## src/rtl/prog_loader_if.sv

```systemverilog
// Serial-in / RAM-write-out bundle of the program loader.
// The slave side is the loader itself; the master side drives rxd and watches the writes and status.
interface prog_loader_if;
  logic       rxd;
  logic       wr_en;
  logic [3:0] wr_addr;
  logic [7:0] wr_data;
  logic       cpu_hold;
  logic       busy;
  logic       load_ok;
  logic       load_err;

  modport master (
    output rxd,
    input  wr_en, wr_addr, wr_data, cpu_hold, busy, load_ok, load_err
  );

  modport slave (
    input  rxd,
    output wr_en, wr_addr, wr_data, cpu_hold, busy, load_ok, load_err
  );
endinterface

```

## src/rtl/prog_loader.sv

```systemverilog
// Program loader: 8N1 UART receiver feeding a framed-program writer for the
// 16x8 instruction RAM. Frame = A5, LEN (1..DEPTH), LEN data bytes, CHK where
// CHK = (LEN + sum of data) mod 256. The CPU is held in reset while loading and
// after any aborted load, until a later frame succeeds.
module prog_loader #(
  parameter int CLK_HZ  = 27000000,
  parameter int BAUD    = 115200,
  parameter int DEPTH   = 16,
  parameter int TIMEOUT = 2700000
) (
  input  logic          clk,
  input  logic          rst,
  prog_loader_if.slave  bus
);

  localparam int DIV = CLK_HZ / BAUD;
  localparam int CW  = $clog2(DIV + 1);
  localparam int TW  = $clog2(TIMEOUT + 1);
  localparam int IW  = $clog2(DEPTH + 1);

  typedef enum logic [2:0] {RX_IDLE, RX_START, RX_DATA, RX_STOP, RX_BREAK} rx_state_t;
  typedef enum logic [1:0] {F_SYNC, F_LEN, F_DATA, F_CHK} f_state_t;

  // rxd synchronizer: p0/p1 resolve metastability, p2 is the previous synced value for edge detect
  logic rxd_p0, rxd_p1, rxd_p2;

  // Two-flop synchronizer plus one delay flop, all resetting to the idle-high line level
  always_ff @(posedge clk or negedge rst) begin
    if (!rst) begin
      rxd_p0 <= 1'b1;
      rxd_p1 <= 1'b1;
      rxd_p2 <= 1'b1;
    end else begin
      rxd_p0 <= bus.rxd;
      rxd_p1 <= rxd_p0;
      rxd_p2 <= rxd_p1;
    end
  end

  logic rx_fall;
  assign rx_fall = rxd_p2 & ~rxd_p1;

  rx_state_t       rx_state, rx_next;
  logic [CW-1:0]   rx_cnt, cnt_next;
  logic [2:0]      rx_bit, bit_next;
  logic [7:0]      rx_shift, shift_next;
  logic            byte_valid, valid_next;
  logic            frame_err, ferr_next;

  // UART receiver state and bit timing registers
  always_ff @(posedge clk or negedge rst) begin
    if (!rst) begin
      rx_state   <= RX_IDLE;
      rx_cnt     <= '0;
      rx_bit     <= '0;
      rx_shift   <= '0;
      byte_valid <= 1'b0;
      frame_err  <= 1'b0;
    end else begin
      rx_state   <= rx_next;
      rx_cnt     <= cnt_next;
      rx_bit     <= bit_next;
      rx_shift   <= shift_next;
      byte_valid <= valid_next;
      frame_err  <= ferr_next;
    end
  end

  // UART receiver next state: half-bit to the start centre, then one bit period per sample
  always_comb begin
    rx_next    = rx_state;
    cnt_next   = rx_cnt;
    bit_next   = rx_bit;
    shift_next = rx_shift;
    valid_next = 1'b0;
    ferr_next  = 1'b0;
    unique case (rx_state)
      RX_IDLE: begin
        if (rx_fall) begin
          cnt_next = CW'(DIV / 2 - 1);
          rx_next  = RX_START;
        end
      end
      RX_START: begin
        if (rx_cnt == '0) begin
          if (rxd_p1) begin
            rx_next = RX_IDLE;
          end else begin
            cnt_next = CW'(DIV - 1);
            bit_next = 3'd0;
            rx_next  = RX_DATA;
          end
        end else begin
          cnt_next = rx_cnt - CW'(1);
        end
      end
      RX_DATA: begin
        if (rx_cnt == '0) begin
          shift_next = {rxd_p1, rx_shift[7:1]};
          cnt_next   = CW'(DIV - 1);
          bit_next   = rx_bit + 3'd1;
          if (rx_bit == 3'd7) rx_next = RX_STOP;
        end else begin
          cnt_next = rx_cnt - CW'(1);
        end
      end
      RX_STOP: begin
        if (rx_cnt == '0) begin
          if (rxd_p1) begin
            valid_next = 1'b1;
            rx_next    = RX_IDLE;
          end else begin
            ferr_next = 1'b1;
            rx_next   = RX_BREAK;
          end
        end else begin
          cnt_next = rx_cnt - CW'(1);
        end
      end
      RX_BREAK: begin
        if (rxd_p1) rx_next = RX_IDLE;
      end
      default: rx_next = RX_IDLE;
    endcase
  end

  f_state_t        f_state, f_next;
  logic [7:0]      sum, sum_next;
  logic [IW-1:0]   idx, idx_next;
  logic [IW-1:0]   len, len_next;
  logic [TW-1:0]   tcnt, tcnt_next;
  logic            wr_en_q, wr_en_next;
  logic [3:0]      wr_addr_q, addr_next;
  logic [7:0]      wr_data_q, data_next;
  logic            hold_q, hold_next;
  logic            busy_q, busy_next;
  logic            ok_q, ok_next;
  logic            err_q, err_next;
  logic            abort;

  // Frame parser state, RAM write port and status registers
  always_ff @(posedge clk or negedge rst) begin
    if (!rst) begin
      f_state   <= F_SYNC;
      sum       <= '0;
      idx       <= '0;
      len       <= '0;
      tcnt      <= '0;
      wr_en_q   <= 1'b0;
      wr_addr_q <= '0;
      wr_data_q <= '0;
      hold_q    <= 1'b0;
      busy_q    <= 1'b0;
      ok_q      <= 1'b0;
      err_q     <= 1'b0;
    end else begin
      f_state   <= f_next;
      sum       <= sum_next;
      idx       <= idx_next;
      len       <= len_next;
      tcnt      <= tcnt_next;
      wr_en_q   <= wr_en_next;
      wr_addr_q <= addr_next;
      wr_data_q <= data_next;
      hold_q    <= hold_next;
      busy_q    <= busy_next;
      ok_q      <= ok_next;
      err_q     <= err_next;
    end
  end

  // Frame parser next state; any abort overrides the per-state decision
  always_comb begin
    f_next     = f_state;
    sum_next   = sum;
    idx_next   = idx;
    len_next   = len;
    tcnt_next  = '0;
    wr_en_next = 1'b0;
    addr_next  = wr_addr_q;
    data_next  = wr_data_q;
    hold_next  = hold_q;
    busy_next  = busy_q;
    ok_next    = ok_q;
    err_next   = err_q;
    abort      = 1'b0;
    if (busy_q && !byte_valid) tcnt_next = tcnt + TW'(1);
    unique case (f_state)
      F_SYNC: begin
        if (byte_valid && rx_shift == 8'hA5) begin
          hold_next = 1'b1;
          busy_next = 1'b1;
          ok_next   = 1'b0;
          err_next  = 1'b0;
          sum_next  = '0;
          idx_next  = '0;
          f_next    = F_LEN;
        end
      end
      F_LEN: begin
        if (byte_valid) begin
          if (rx_shift != 8'd0 && int'(rx_shift) <= DEPTH) begin
            len_next = IW'(rx_shift);
            sum_next = rx_shift;
            f_next   = F_DATA;
          end else begin
            abort = 1'b1;
          end
        end
      end
      F_DATA: begin
        if (byte_valid) begin
          wr_en_next = 1'b1;
          addr_next  = 4'(idx);
          data_next  = rx_shift;
          sum_next   = sum + rx_shift;
          idx_next   = idx + IW'(1);
          if ((idx + IW'(1)) == len) f_next = F_CHK;
        end
      end
      F_CHK: begin
        if (byte_valid) begin
          if (rx_shift == sum) begin
            ok_next   = 1'b1;
            hold_next = 1'b0;
            busy_next = 1'b0;
            f_next    = F_SYNC;
          end else begin
            abort = 1'b1;
          end
        end
      end
      default: f_next = F_SYNC;
    endcase
    if (busy_q && (frame_err || (!byte_valid && tcnt == TW'(TIMEOUT - 1)))) abort = 1'b1;
    if (abort) begin
      err_next   = 1'b1;
      busy_next  = 1'b0;
      wr_en_next = 1'b0;
      tcnt_next  = '0;
      f_next     = F_SYNC;
    end
  end

  assign bus.wr_en    = wr_en_q;
  assign bus.wr_addr  = wr_addr_q;
  assign bus.wr_data  = wr_data_q;
  assign bus.cpu_hold = hold_q;
  assign bus.busy     = busy_q;
  assign bus.load_ok  = ok_q;
  assign bus.load_err = err_q;

endmodule

```

## src/flat_wrapper.sv

```systemverilog
// flat-port wrapper written by rule: the top's interface ports become plain ports
module prog_loader_flat 
#(
  parameter int CLK_HZ  = 27000000,
  parameter int BAUD    = 115200,
  parameter int DEPTH   = 16,
  parameter int TIMEOUT = 2700000
)
  (clk, rst, bus_rxd, bus_wr_en, bus_wr_addr, bus_wr_data, bus_cpu_hold, bus_busy, bus_load_ok, bus_load_err);
  prog_loader_if bus_i ();
  input  logic clk;
  input  logic rst;
  input wire logic [$bits(bus_i.rxd)-1:0] bus_rxd;
  output wire logic [$bits(bus_i.wr_en)-1:0] bus_wr_en;
  output wire logic [$bits(bus_i.wr_addr)-1:0] bus_wr_addr;
  output wire logic [$bits(bus_i.wr_data)-1:0] bus_wr_data;
  output wire logic [$bits(bus_i.cpu_hold)-1:0] bus_cpu_hold;
  output wire logic [$bits(bus_i.busy)-1:0] bus_busy;
  output wire logic [$bits(bus_i.load_ok)-1:0] bus_load_ok;
  output wire logic [$bits(bus_i.load_err)-1:0] bus_load_err;
  assign bus_i.rxd = bus_rxd;
  assign bus_wr_en = bus_i.wr_en;
  assign bus_wr_addr = bus_i.wr_addr;
  assign bus_wr_data = bus_i.wr_data;
  assign bus_cpu_hold = bus_i.cpu_hold;
  assign bus_busy = bus_i.busy;
  assign bus_load_ok = bus_i.load_ok;
  assign bus_load_err = bus_i.load_err;
  prog_loader #(.CLK_HZ(CLK_HZ), .BAUD(BAUD), .DEPTH(DEPTH), .TIMEOUT(TIMEOUT)) u_core (.clk(clk), .rst(rst), .bus(bus_i));
endmodule
```

## config.mk

```make
export PLATFORM = asap7
export DESIGN_NAME = prog_loader_flat
export DESIGN_NICKNAME = d
export VERILOG_FILES = /design/src/rtl/prog_loader_if.sv /design/src/rtl/prog_loader.sv /design/src/flat_wrapper.sv
export SDC_FILE = /design/constraint.sdc
export NUM_CORES = 1
export LEC_CHECK = 0
export BUFFER_PORTS_ARGS = -buffer_cell BUFx2_ASAP7_75t_R
export CORE_MARGIN = 1.5
export CORE_UTILIZATION = 60
export CORNER = TC
export CTS_CLUSTER_SIZE = 28
export DETAILED_ROUTE_END_ITERATION = 7
export GPL_TIMING_DRIVEN = 0
export PLACE_DENSITY = 0.8
export REMOVE_ABC_BUFFERS = 1
export SLEW_MARGIN = 20
export SYNTH_ARGS = -nofsm -noshare
export SYNTH_HDL_FRONTEND = slang
export SYNTH_SLANG_ARGS = --single-unit
export TNS_END_PERCENT = 100
```

## constraint.sdc

```tcl
# times in ps, capacitances in fF
create_clock -name clk -period 580 [get_ports clk]
set_input_delay 145 -clock clk [delete_from_list [all_inputs] [get_ports clk]]
set_output_delay 145 -clock clk [all_outputs]
set_load 2 [all_outputs]
```

# [After elaboration in Yosys (flattened, before gate mapping)]
# Index checks and enable logic that the tools add are counted.
# Widths: inputs -> output; s select.
[totals] inputBits=3 ramBits=0 latch_bits=0 mem_count=0 rom_bits=0 output_inout_bits=17 word_cells=158 ff_bits=86
[classes] n_bitwise=2 div_mod_pow=0 n_reduce_logical=31 order_cmp=1 shifts=0 mul=0 eq_ne=34 addsub=5 n_mux=64
[op_table] op="$mux 8" count=9
[op_table] op="$mux 22" count=2
[op_table] op="$pmux 8 s4" count=1
[op_table] op="$mux 3" count=10
[op_table] op="$ne 2x1->1 const B" count=12
[op_table] op="$pmux 8 s3" count=1
[op_table] op="$mux 1" count=23
[op_table] op="$add 22x1->22 const B" count=1
[op_table] op="$eq 22x22->1 const B" count=1
[op_table] op="$ne 3x1->1 const B" count=7
[op_table] op="$mux 2" count=9
[op_table] op="$reduce_and 4->1" count=4
[op_table] op="$pmux 3 s5" count=1
[op_table] op="$mux 5" count=2
[op_table] op="$pmux 5 s2" count=1
[op_table] op="$reduce_bool 2->1" count=5
[op_table] op="$add 8x8->8" count=1
[op_table] op="$eq 8x8->1" count=1
[op_table] op="$eq 8x8->1 const B" count=1
[op_table] op="$le 8x5->1 const B" count=1
[op_table] op="$logic_not 8->1" count=1
[op_table] op="$pmux 2 s4" count=1
[op_table] op="$reduce_bool 8->1" count=1
[op_table] op="$sub 8x1->8 const B" count=1
[op_table] op="other kinds (26)" count=40

# [Logic depth before layout (Yosys ltp)]
# Gate-level depths: netlist of the first run.
[depth] depth_word=8 mapped_depth=10 mapped_depth_nobuf=9

# [Least setup slack after synthesis of the first run]
# Ideal clock, no wire load.
[synth_path] path_type="reg2reg" from="register u_core.tcnt[1]" to="register u_core.tcnt[20]" required_ps=561.2 setup_slack_ps=171.5 n_path_buf=0 period_less_slack_ps=408.5 t_arrival_ps=389.7 setup_time_ps=18.8 stages_incl_launch_ff=8 path_cell_list="DFFASRHQNx1 -> OR5x1 -> OR4x1 -> OR3x1 -> OR3x1 -> OR5x1 -> XOR2x2 -> AND2x2"
[synth_between] elab_chain_len=6 word_cells_on_any_way=8 cone_classes="add/sub: 1; eq/ne: 1; mux: 3; reduce/logical: 3"
[synth_lines] element="start, declared" line="prog_loader.sv:131" text="logic [TW-1:0] tcnt, tcnt_next;"
[synth_lines] element="start signal, assigned" line="prog_loader.sv:161" text="tcnt <= tcnt_next;"
[synth_lines] element="branches (longest 5 deep; another with $add 22x1->22)"
[synth_lines] element="$mux 22 *" line="prog_loader.sv:236" text="if (abort) begin"
[synth_lines] element="net u_core.tcnt_next[20]" line="prog_loader.sv:131"
# Mark *: on every way through the listed nets, which the timed path passes.
# A chain may end at the register's enable or synchronous reset.

# [Worst setup path in the final report of the first run]
# Ends and elaborated chain as after synthesis.

==> qor.txt, run 1 <==
Area growth syn-to-layout: 11.1%
Hold Buf Count CTS: 0
unrepaired setup endpoints after global routing: no
setup slack, reg-to-reg: 143 ps
DR DRC count: 0
Fin. Hold Viols: 0
minimum clock period: 437 ps
Crit. Startpoint: u_core.tcnt[1]$_DFF_PN0_
setup TNS: 0 ps
pre-CTS WS: 149 ps
Via Count: 4723
die area: 194 um^2
Ports: 20
register area share after synthesis: 45.6%
row cnt: 39
H-tree depth: 3
fin worst setup slack: 143 ps
initial core utilization: 62.5%
leading area contributor after synthesis: DFFASRHQNx1
Synth top cells by count: DFFASRHQNx1 (86), INVx1 (61), NAND2x1 (50), OA21x2 (40), AND3x1 (38)
post-CTS sizing: 0
final clock skew: 4.03 ps
chip height: 13.9 um
Distinct cells, synth: 35
share of cells above drive strength 1: 26.3%
vias in the first global route: 4333
maxcap violations: 0
Fill cells: 595
DR WL/cell: 1.73 um
Clock Latency Late Sink: 64 ps
RR Startpoint: u_core.tcnt[1]$_DFF_PN0_
largest cells by area after synthesis: DFFASRHQNx1 (46%), NAND2x1 (6.1%), OA21x2 (5.7%)
DR iter-0 viols: 138
leak pwr: 63.1 nW
DP Wirelength: 867 um
max-slew violations: 0
core box area: 114 um^2
root buf cell: BUFx4
CP startpoint kind: flip-flop
first-pass GRT wire length: 1.99 mm
synthesized area per cell: 0.141 um^2
Gate Count Post-Synth: 506
Tcrit/Tclk final: 75.3%
clk sink count: 86
Final ANT Viol Nets: 0
CTS Buf Count: 9
pwr dens: 3570 nW/um^2
cell with the most instances after synthesis: DFFASRHQNx1
Synth Register Bits: 86
Port Buffer Count: 19
TritonCTS clock tree: built
DR vias/cell: 6.96
Setup Fix Bufs, Post-CTS: 0
DR pass1 iterations: 3
status: complete, no violations
final setup fails: 0
final net count: 600
largest net degree at the start of global routing: 34
f_max: 2290 MHz
ANT cells: 0
Placer Congestion: 0.526
Worst VDD drop: 2.31 mV
CP required: 627 ps
r2r worst-path depth: 7
die width: 13.9 um
crit path DAT: 483 ps
Max FO, Critical Path: 7
GRT Resource Usage Total: 7.58%
yosys warns: 1
FFs w/ async S/R, synth: 100%
total gr overflow: 0
HP Class: reg -> reg
Bufs on Longest Clock Path: 2
synthesized area: 71.5 um^2
Post-Route WL: 1.18 mm
Synth top area share: 45.6%
Main synth FF type: DFFASRHQNx1
CP endpoint kind: flip-flop
slew margin rel.: 53.8%
Worst R2R End: u_core.tcnt[20]$_DFF_PN0_
clock slew at reported path FFs: 25 ps
Least-Margin Pin Slew: 148 ps
crit path to: u_core.tcnt[20]$_DFF_PN0_
Setup CP Type: reg -> reg
==> kinds of logic (layout without fill, tap and decap cells) <==
| kind of cell | after synthesis | count (layout) | share of synthesized area, % |
|---|---|---|---|
| XOR/XNOR | 23 | 23 | 5.16 |
| adder cells (fa/ha/maj) | 5 | 5 | 1.02 |
| other | 1 | 86 | 0.0612 |
| AO/OA/AOI/OAI | 113 | 113 | 17.3 |
| buffers and inverters | 90 | 100 | 6.69 |
| AND/OR/NAND/NOR | 188 | 188 | 24.2 |
| flip-flops | 86 | 86 | 45.6 |
==> layout make-up <==
cell class	instances	area (um^2)	area share [%]
Clock buffer	14	1.52	1.91
Inverter	61	2.67	3.36
Tie cell	86	3.76	4.74
Clock inverter	2	0.175	0.220
Multi-Input combinational cell	329	34.1	42.9
Tap cell	78	2.27	2.87
Sequential cell	86	32.6	41.1
Timing Repair Buffer	23	2.33	2.94
==> layer usage <==
layer  GRT usage [%]  up-vias  routed length [um]
M7                 0        -                   0
M6                 0        0                   0
M5              1.92        0                  17
M4              1.46       19                  90
M3              15.2      251                 606
M2              18.5     2664                 461
M1                 -     1789                   -
==> power by group <==
| part | switching, mW | internal [mW] |
|---|---|---|
| Combinational | 0.0294 | 0.0249 |
| Clock | 0.0580 | 0.0476 |
| Sequential | 0.0112 | 0.112 |
==> layout by cell type (no fill, tap or decap), types with 3 or more instances in the layout <==
master,instances
DFFASRHQNx1,86
TIEHIx1,86
INVx1,61
NAND2x1,50
OA21x2,40
AND3x1,38
AO21x1,25
AND2x2,24
BUFx2,21
OR3x1,19
OAI21x1,16
XOR2x2,15
NOR2x1,14
OR2x2,13
AOI21x1,10
BUFx4,9
OR4x1,8
XNOR2x2,8
OA211x2,8
AND4x1,7
AND5x1,5
OR5x1,4
MAJx2,4
OA22x2,3
NAND3x1,3
==> worst max-delay path, stage by stage (launching register included) <==
cell and delay [ps]:
DFFASRHQNx1 76, OR5x1 73, OR4x1 55, OR3x1 43, OR3x1 46, OR5x1 65
XOR2x2 41, AND2x2 19
==> stage by stage <==
stage	cells	hold slack (ps)	area (um^2)	utilization [%]	power, mW
final	679	46.6	79.4	69.5	0.283
after global routing	679	48.1	79.4	69.5	0.294
after CTS	679	46.7	79.4	69.5	0.284
after detailed placement	663	47.7	77.7	68.0	0.181
after global placement	659	47.0	76.7	67.2	0.178
after floorplan	562	46.6	73.1	-	0.171
==> worst min-delay path by stage <==
stage,startpoint,to,depth (start not counted)
after floorplan,u_core.rxd_p0$_DFF_PN1_,u_core.rxd_p1$_DFF_PN1_,1
after global placement,u_core.rxd_p0$_DFF_PN1_,u_core.rxd_p1$_DFF_PN1_,1
after detailed placement,u_core.rxd_p0$_DFF_PN1_,u_core.rxd_p1$_DFF_PN1_,1
after CTS,u_core.rxd_p0$_DFF_PN1_,u_core.rxd_p1$_DFF_PN1_,1
after global routing,u_core.rxd_p0$_DFF_PN1_,u_core.rxd_p1$_DFF_PN1_,1
final,u_core.rxd_p0$_DFF_PN1_,u_core.rxd_p1$_DFF_PN1_,1
==> state kept, by name, indices dropped and copies added (netlist names), 2 cells and up <==
name / count
u_core.tcnt: 22
u_core.bus.wr_data: 8
u_core.rx_cnt: 8
u_core.rx_shift: 8
u_core.sum: 8
u_core.idx: 5
u_core.len: 5
u_core.bus.wr_addr: 4
u_core.rx_bit: 3
u_core.rx_state: 3
u_core.f_state: 2
Note: power is estimated with default switching activity, not from simulation.
==> inputs of run 2 (changes only) <==
- ABC_AREA: unset -> 1
- clock period: 580 -> 444 ps (I/O delays scaled with it)
==> qor.txt, run 2 <==
status: complete, no violations
cell with the most instances after synthesis: INVx1
slew margin rel.: 40.7%
most frequent cells in the layout: INVx1 (90), DFFASRHQNx1 (86), TIEHIx1 (86)
r2r worst-path depth: 8
Bufs and invs on worst path: 1
core box area: 130 um^2
Clock Latency Late Sink: 65 ps
family with the most delay on the worst path: simple AND/OR/NAND/NOR gates
M4 WL: 78 um
XOR/XNOR share of the synthesized area: 4.25%
synthesized area: 79.3 um^2
largest family of logic cells by synthesized area: simple AND/OR/NAND/NOR gates
die area: 210 um^2
CP endpoint kind: flip-flop
DR iter-0 viols: 86
register area share after synthesis: 41.1%
DR DRC count: 0
Ports: 20
master of the slowest instance on the critical path: DFFASRHQNx1
DR vias/cell: 6.50
post-CTS sizing: 0
Min-Delay Path Depth: 1
TritonCTS clock tree: built
Synth top area share: 41.1%
HP Class: in -> reg
H-tree depth: 3
CTS Buf Count: 9
fin worst setup slack: 61.6 ps
maxcap violations: 0
Worst path depth: 8
Hold Buf Count CTS: 0
Via Count: 5080
first-pass GRT wire length: 2.23 mm
CP Cell Sequence: INVx3, NAND3x2, NOR2x2, NAND2x2, AOI211x1, NAND2x2, NOR2x1, AOI21x1
Synth Register Bits: 86
Crit. Startpoint: u_core.byte_valid$_DFF_PN0_
Post-Route WL: 1.30 mm
Hold Startpoint: bus_rxd
crit-path max cell delay: 93 ps
synthesized area per cell: 0.134 um^2
DR pass1 iterations: 3
Tcrit/Tclk final: 86.1%
chip height: 14.5 um
CP startpoint kind: flip-flop
M2 Wirelength: 502 um
Setup CP Type: reg -> reg
post-synthesis compound-gate area fraction: 17.9%
clock slew at reported path FFs: 26 ps
leading area contributor after synthesis: DFFASRHQNx1
max reg flops: 22
Finished Layout Cells: 781
final clock skew: 4.43 ps
crit path DAT: 429 ps
Worst VDD drop: 2.55 mV
Reg with most FFs: u_core.tcnt
Synth top cells by count: INVx1 (90), DFFASRHQNx1 (86), NAND2x1 (73), NOR2x1 (70), AO21x1 (43)
leak pwr: 64.8 nW
unrepaired setup endpoints after global routing: no
DP Wirelength: 981 um
final net count: 696
placed insts: 765
CP required: 490 ps
Least-Margin Pin Slew: 190 ps
pwr dens: 5800 nW/um^2
initial core utilization: 61.1%
Fin. Hold Viols: 0
Placer Congestion: 0.502
area share of and/or/nand/nor cells after synthesis: 28.7%
largest cells by area after synthesis: DFFASRHQNx1 (41%), NAND2x1 (8.1%), NOR2x1 (7.7%)
yosys warns: 1
Final ANT Viol Nets: 0
GRT Resource Usage Total: 7.92%
max-slew violations: 0
root buf cell: BUFx4
row cnt: 42
total gr overflow: 0
final hold slack: 42.9 ps
final setup fails: 0
largest net degree at the start of global routing: 33
adder-cell share of the synthesized area: 0.588%
Setup Fix Bufs, Post-CTS: 0
DR WL M3: 687 um
pre-CTS WS: 60.3 ps
Port Buffer Count: 19
ANT cells: 0
Bufs on Longest Clock Path: 2
share of cells above drive strength 1: 14.9%
setup TNS: 0 ps
Max FO, Critical Path: 14
vias in the first global route: 4895
minimum clock period: 382 ps
FFs w/ async S/R, synth: 100%
most common cell after layout, fill and taps aside: INVx1
Distinct cells, synth: 37
Gate Count Post-Synth: 594
CP most frequent cell: NAND2x2
die width: 14.5 um
RR Startpoint: u_core.byte_valid$_DFF_PN0_
Main synth FF type: DFFASRHQNx1
f_max: 2610 MHz
clk sink count: 86
Area growth syn-to-layout: 10.8%
DR WL/cell: 1.66 um
==> run 2: cell count changes in the layout (fill, tap and decap cells not counted), sizes merged, moves of 6 or more <==
cell / before / now
AO21: 25 / 43
AOI21: 10 / 34
INV: 63 / 97
NAND2: 50 / 78
NAND3: 3 / 10
NOR2: 14 / 72
OA21: 40 / 4
OA211: 8 / 1
OAI21: 16 / 40
OR2: 13 / 2
OR3: 19 / 9
OR4: 8 / 0
XNOR2: 8 / 2
==> run 2: area by class of cell <==
| type | instances | area, um^2 |
|---|---|---|
| Timing Repair Buffer | 21 | 2.04 |
| Tap cell | 84 | 2.45 |
| Inverter | 94 | 4.24 |
| Multi-Input combinational cell | 394 | 40.8 |
| Fill cell | 643 | 41.9 |
| Sequential cell | 86 | 32.6 |
| Clock inverter | 3 | 0.248 |
| Clock buffer | 13 | 1.74 |
| Tie cell | 86 | 3.76 |
==> run 2: logic make-up (layout without fill, tap and decap cells) <==
family,count (synthesis),in the layout
compound gates,131,131
buf+inv,113,131
xor+xnor,21,21
flops,86,86
other cells,1,86
fa+ha+maj,3,3
simple gates,239,239
==> run 2: per-layer routing <==
layer	share of wire (%)	track usage, %	vias to the layer above
M4	6.0	1.31	27
M3	53	16.8	205
M5	2.3	2.36	0
M6	0	0	0
M7	0	0	-
M2	39	18.0	2860
M1	-	-	1988
==> run 2: stage by stage <==
stage               instance area (um^2)  total power, mW  utilization [%]
finish                              87.9            0.510             67.7
global route                        87.9            0.530             67.7
global placement                    85.2            0.350             65.7
CTS                                 87.9            0.512             67.7
detailed placement                  85.9            0.356             66.2
floorplan                           81.4            0.335                -
==> run 2: worst paths after layout <==
kind | to | slack (ps)
setup / recovery | u_core.sum[0]$_DFFE_PN0P_ | 62
hold / removal | u_core.rxd_p0$_DFF_PN1_ | 43
setup reg to reg | u_core.sum[0]$_DFFE_PN0P_ | 62
hold reg to reg | u_core.rxd_p1$_DFF_PN1_ | 47
max in group asynchronous | u_core.rxd_p2$_DFF_PN1_ | 299
min in group asynchronous | u_core.bus.wr_addr[2]$_DFFE_PN0P_ | 52
==> run 2: worst register-to-register path: cells and delay by family, from the launching register on <==
kind | cells | stage delay [ps]
buf+inv | 1 | 42
simple gates | 5 | 160
compound gates | 2 | 69
flops | 1 | 93
==> run 2: where the power goes <==
part | internal (mW) | switching [mW]
sequential | 0.163 | 0.0179
combinational | 0.0684 | 0.102
clock | 0.0773 | 0.0809
total | 0.309 | 0.201
==> inputs of run 3 (changes only) <==
- ABC_AREA: 1 -> unset
==> qor.txt, run 3 (synthesized netlist as in run 1, its figures left out) <==
Setup CP Type: reg -> reg
final net count: 602
Area growth syn-to-layout: 11.3%
maxcap violations: 0
max reg flops: 22
slew margin rel.: 53.4%
final setup fails: 0
Seq pwr share: 43.5%
final clock skew: 4.19 ps
largest net degree at the start of global routing: 34
die area: 194 um^2
RR Startpoint: u_core.tcnt[0]$_DFF_PN0_
Finished Layout Cells: 681
CP startpoint kind: flip-flop
total gr overflow: 0
initial core utilization: 62.5%
placed insts: 663
Via Count: 4758
Bufs on Longest Clock Path: 2
DP Wirelength: 867 um
fin area: 79.6 um^2
Least-Margin Pin Slew: 149 ps
root buf cell: BUFx4
status: complete, no violations
Setup Fix Bufs, Post-CTS: 0
setup TNS: 0 ps
DR pass1 iterations: 3
Min-Delay Path Depth: 1
CP required: 491 ps
CP endpoint kind: flip-flop
most frequent cells in the layout: DFFASRHQNx1 (86), TIEHIx1 (86), INVx1 (61)
first-pass GRT wire length: 1.99 mm
Port Buffer Count: 19
Internal Pwr Total: 0.241 mW
chip height: 13.9 um
Clk pwr share: 37.3%
DR vias/cell: 6.99
Placer Congestion: 0.526
crit path DAT: 475 ps
Hold Startpoint: bus_rxd
clock slew at reported path FFs: 26 ps
Fill cells: 595
TritonCTS clock tree: built
leak pwr: 63.5 nW
M4 WL: 95 um
placed cell area: 77.7 um^2
DR WL/cell: 1.73 um
Hold Buf Count CTS: 0
max-slew violations: 0
r2r worst-path depth: 7
Reg with most FFs: u_core.tcnt
Worst VDD drop: 3.02 mV
H-tree depth: 3
Post-Route WL: 1.18 mm
GRT Resource Usage Total: 7.58%
pwr dens: 4660 nW/um^2
fin worst setup slack: 16.0 ps
share of cells above drive strength 1: 26.5%
Switching Share: 34.8%
core box area: 114 um^2
minimum clock period: 428 ps
Fin. Hold Viols: 0
pre-CTS WS: 12.8 ps
f_max: 2340 MHz
post-CTS sizing: 0
Crit. Startpoint: u_core.tcnt[0]$_DFF_PN0_
row cnt: 39
M2 Wirelength: 456 um
Comb pwr share: 19.2%
Ports: 20
Clock Latency Late Sink: 64 ps
Max FO, Critical Path: 6
DR WL M3: 611 um
Final ANT Viol Nets: 0
unrepaired setup endpoints after global routing: no
ANT cells: 0
CTS Buf Count: 9
vias in the first global route: 4333
die width: 13.9 um
Psw: 0.129 mW
Final Power: 0.370 mW
HP Class: in -> reg
Tcrit/Tclk final: 96.4%
DR iter-0 viols: 134
DR DRC count: 0
clk sink count: 86
## run 3: routing by layer
layer / share of wire [%] / global-route usage, % / vias up
M1: - / - / 1793
M3: 52 / 15.2 / 262
M7: 0 / 0 / -
M4: 8.1 / 1.46 / 20
M6: 0 / 0 / 0
M2: 39 / 18.5 / 2683
M5: 1.4 / 1.92 / 0
## run 3: per-stage QoR
| stage | hold WS [ps] | utilization, % |
|---|---|---|
| 2_1_floorplan | 46.6 | - |
| 3_3_place_gp | 47.0 | 67.2 |
| 3_5_place_dp | 47.7 | 68.0 |
| 4_1_cts | 44.0 | 69.5 |
| 5_1_grt | 40.5 | 69.6 |
| 6_report | 44.9 | 69.6 |
## run 3: critical path, cell delays in order, from the launching register on
cell	delay (ps)
DFFASRHQNx1	79
OR5x1	63
OR4x1	53
OR3x1	43
OR3x1	46
OR5x1	65
XOR2x2	41
AND2x2	19
## run 3: worst paths after layout
path	endpoint	slack [ps]
worst max-delay path	u_core.tcnt[20]$_DFF_PN0_	16
worst min-delay path	u_core.rxd_p0$_DFF_PN1_	45
worst max register to register	u_core.tcnt[20]$_DFF_PN0_	16
min in group asynchronous	u_core.bus.wr_data[3]$_DFFE_PN0P_	49
worst min register to register	u_core.rxd_p1$_DFF_PN1_	47
max in group asynchronous	u_core.tcnt[11]$_DFF_PN0_	287
## run 3: cell type report
cell class,instances,area [um^2],share of cell area (%)
tap,78,2.27,2.86
clock inverter,2,0.175,0.220
clock buffer,14,1.52,1.91
multi-input combinational,329,34.1,42.8
sequential,86,32.6,41.0
tie,86,3.76,4.73
inverter,61,2.67,3.35
timing repair buffer,25,2.51,3.15
## run 3: power by group through the flow
stage	sequential, mW	combinational, mW	clock (mW)
floorplan	0.164	0.0593	0
global placement	0.165	0.0670	0
detailed placement	0.166	0.0707	0
CTS	0.161	0.0707	0.139
global route	0.162	0.0754	0.147
finish	0.161	0.0711	0.138
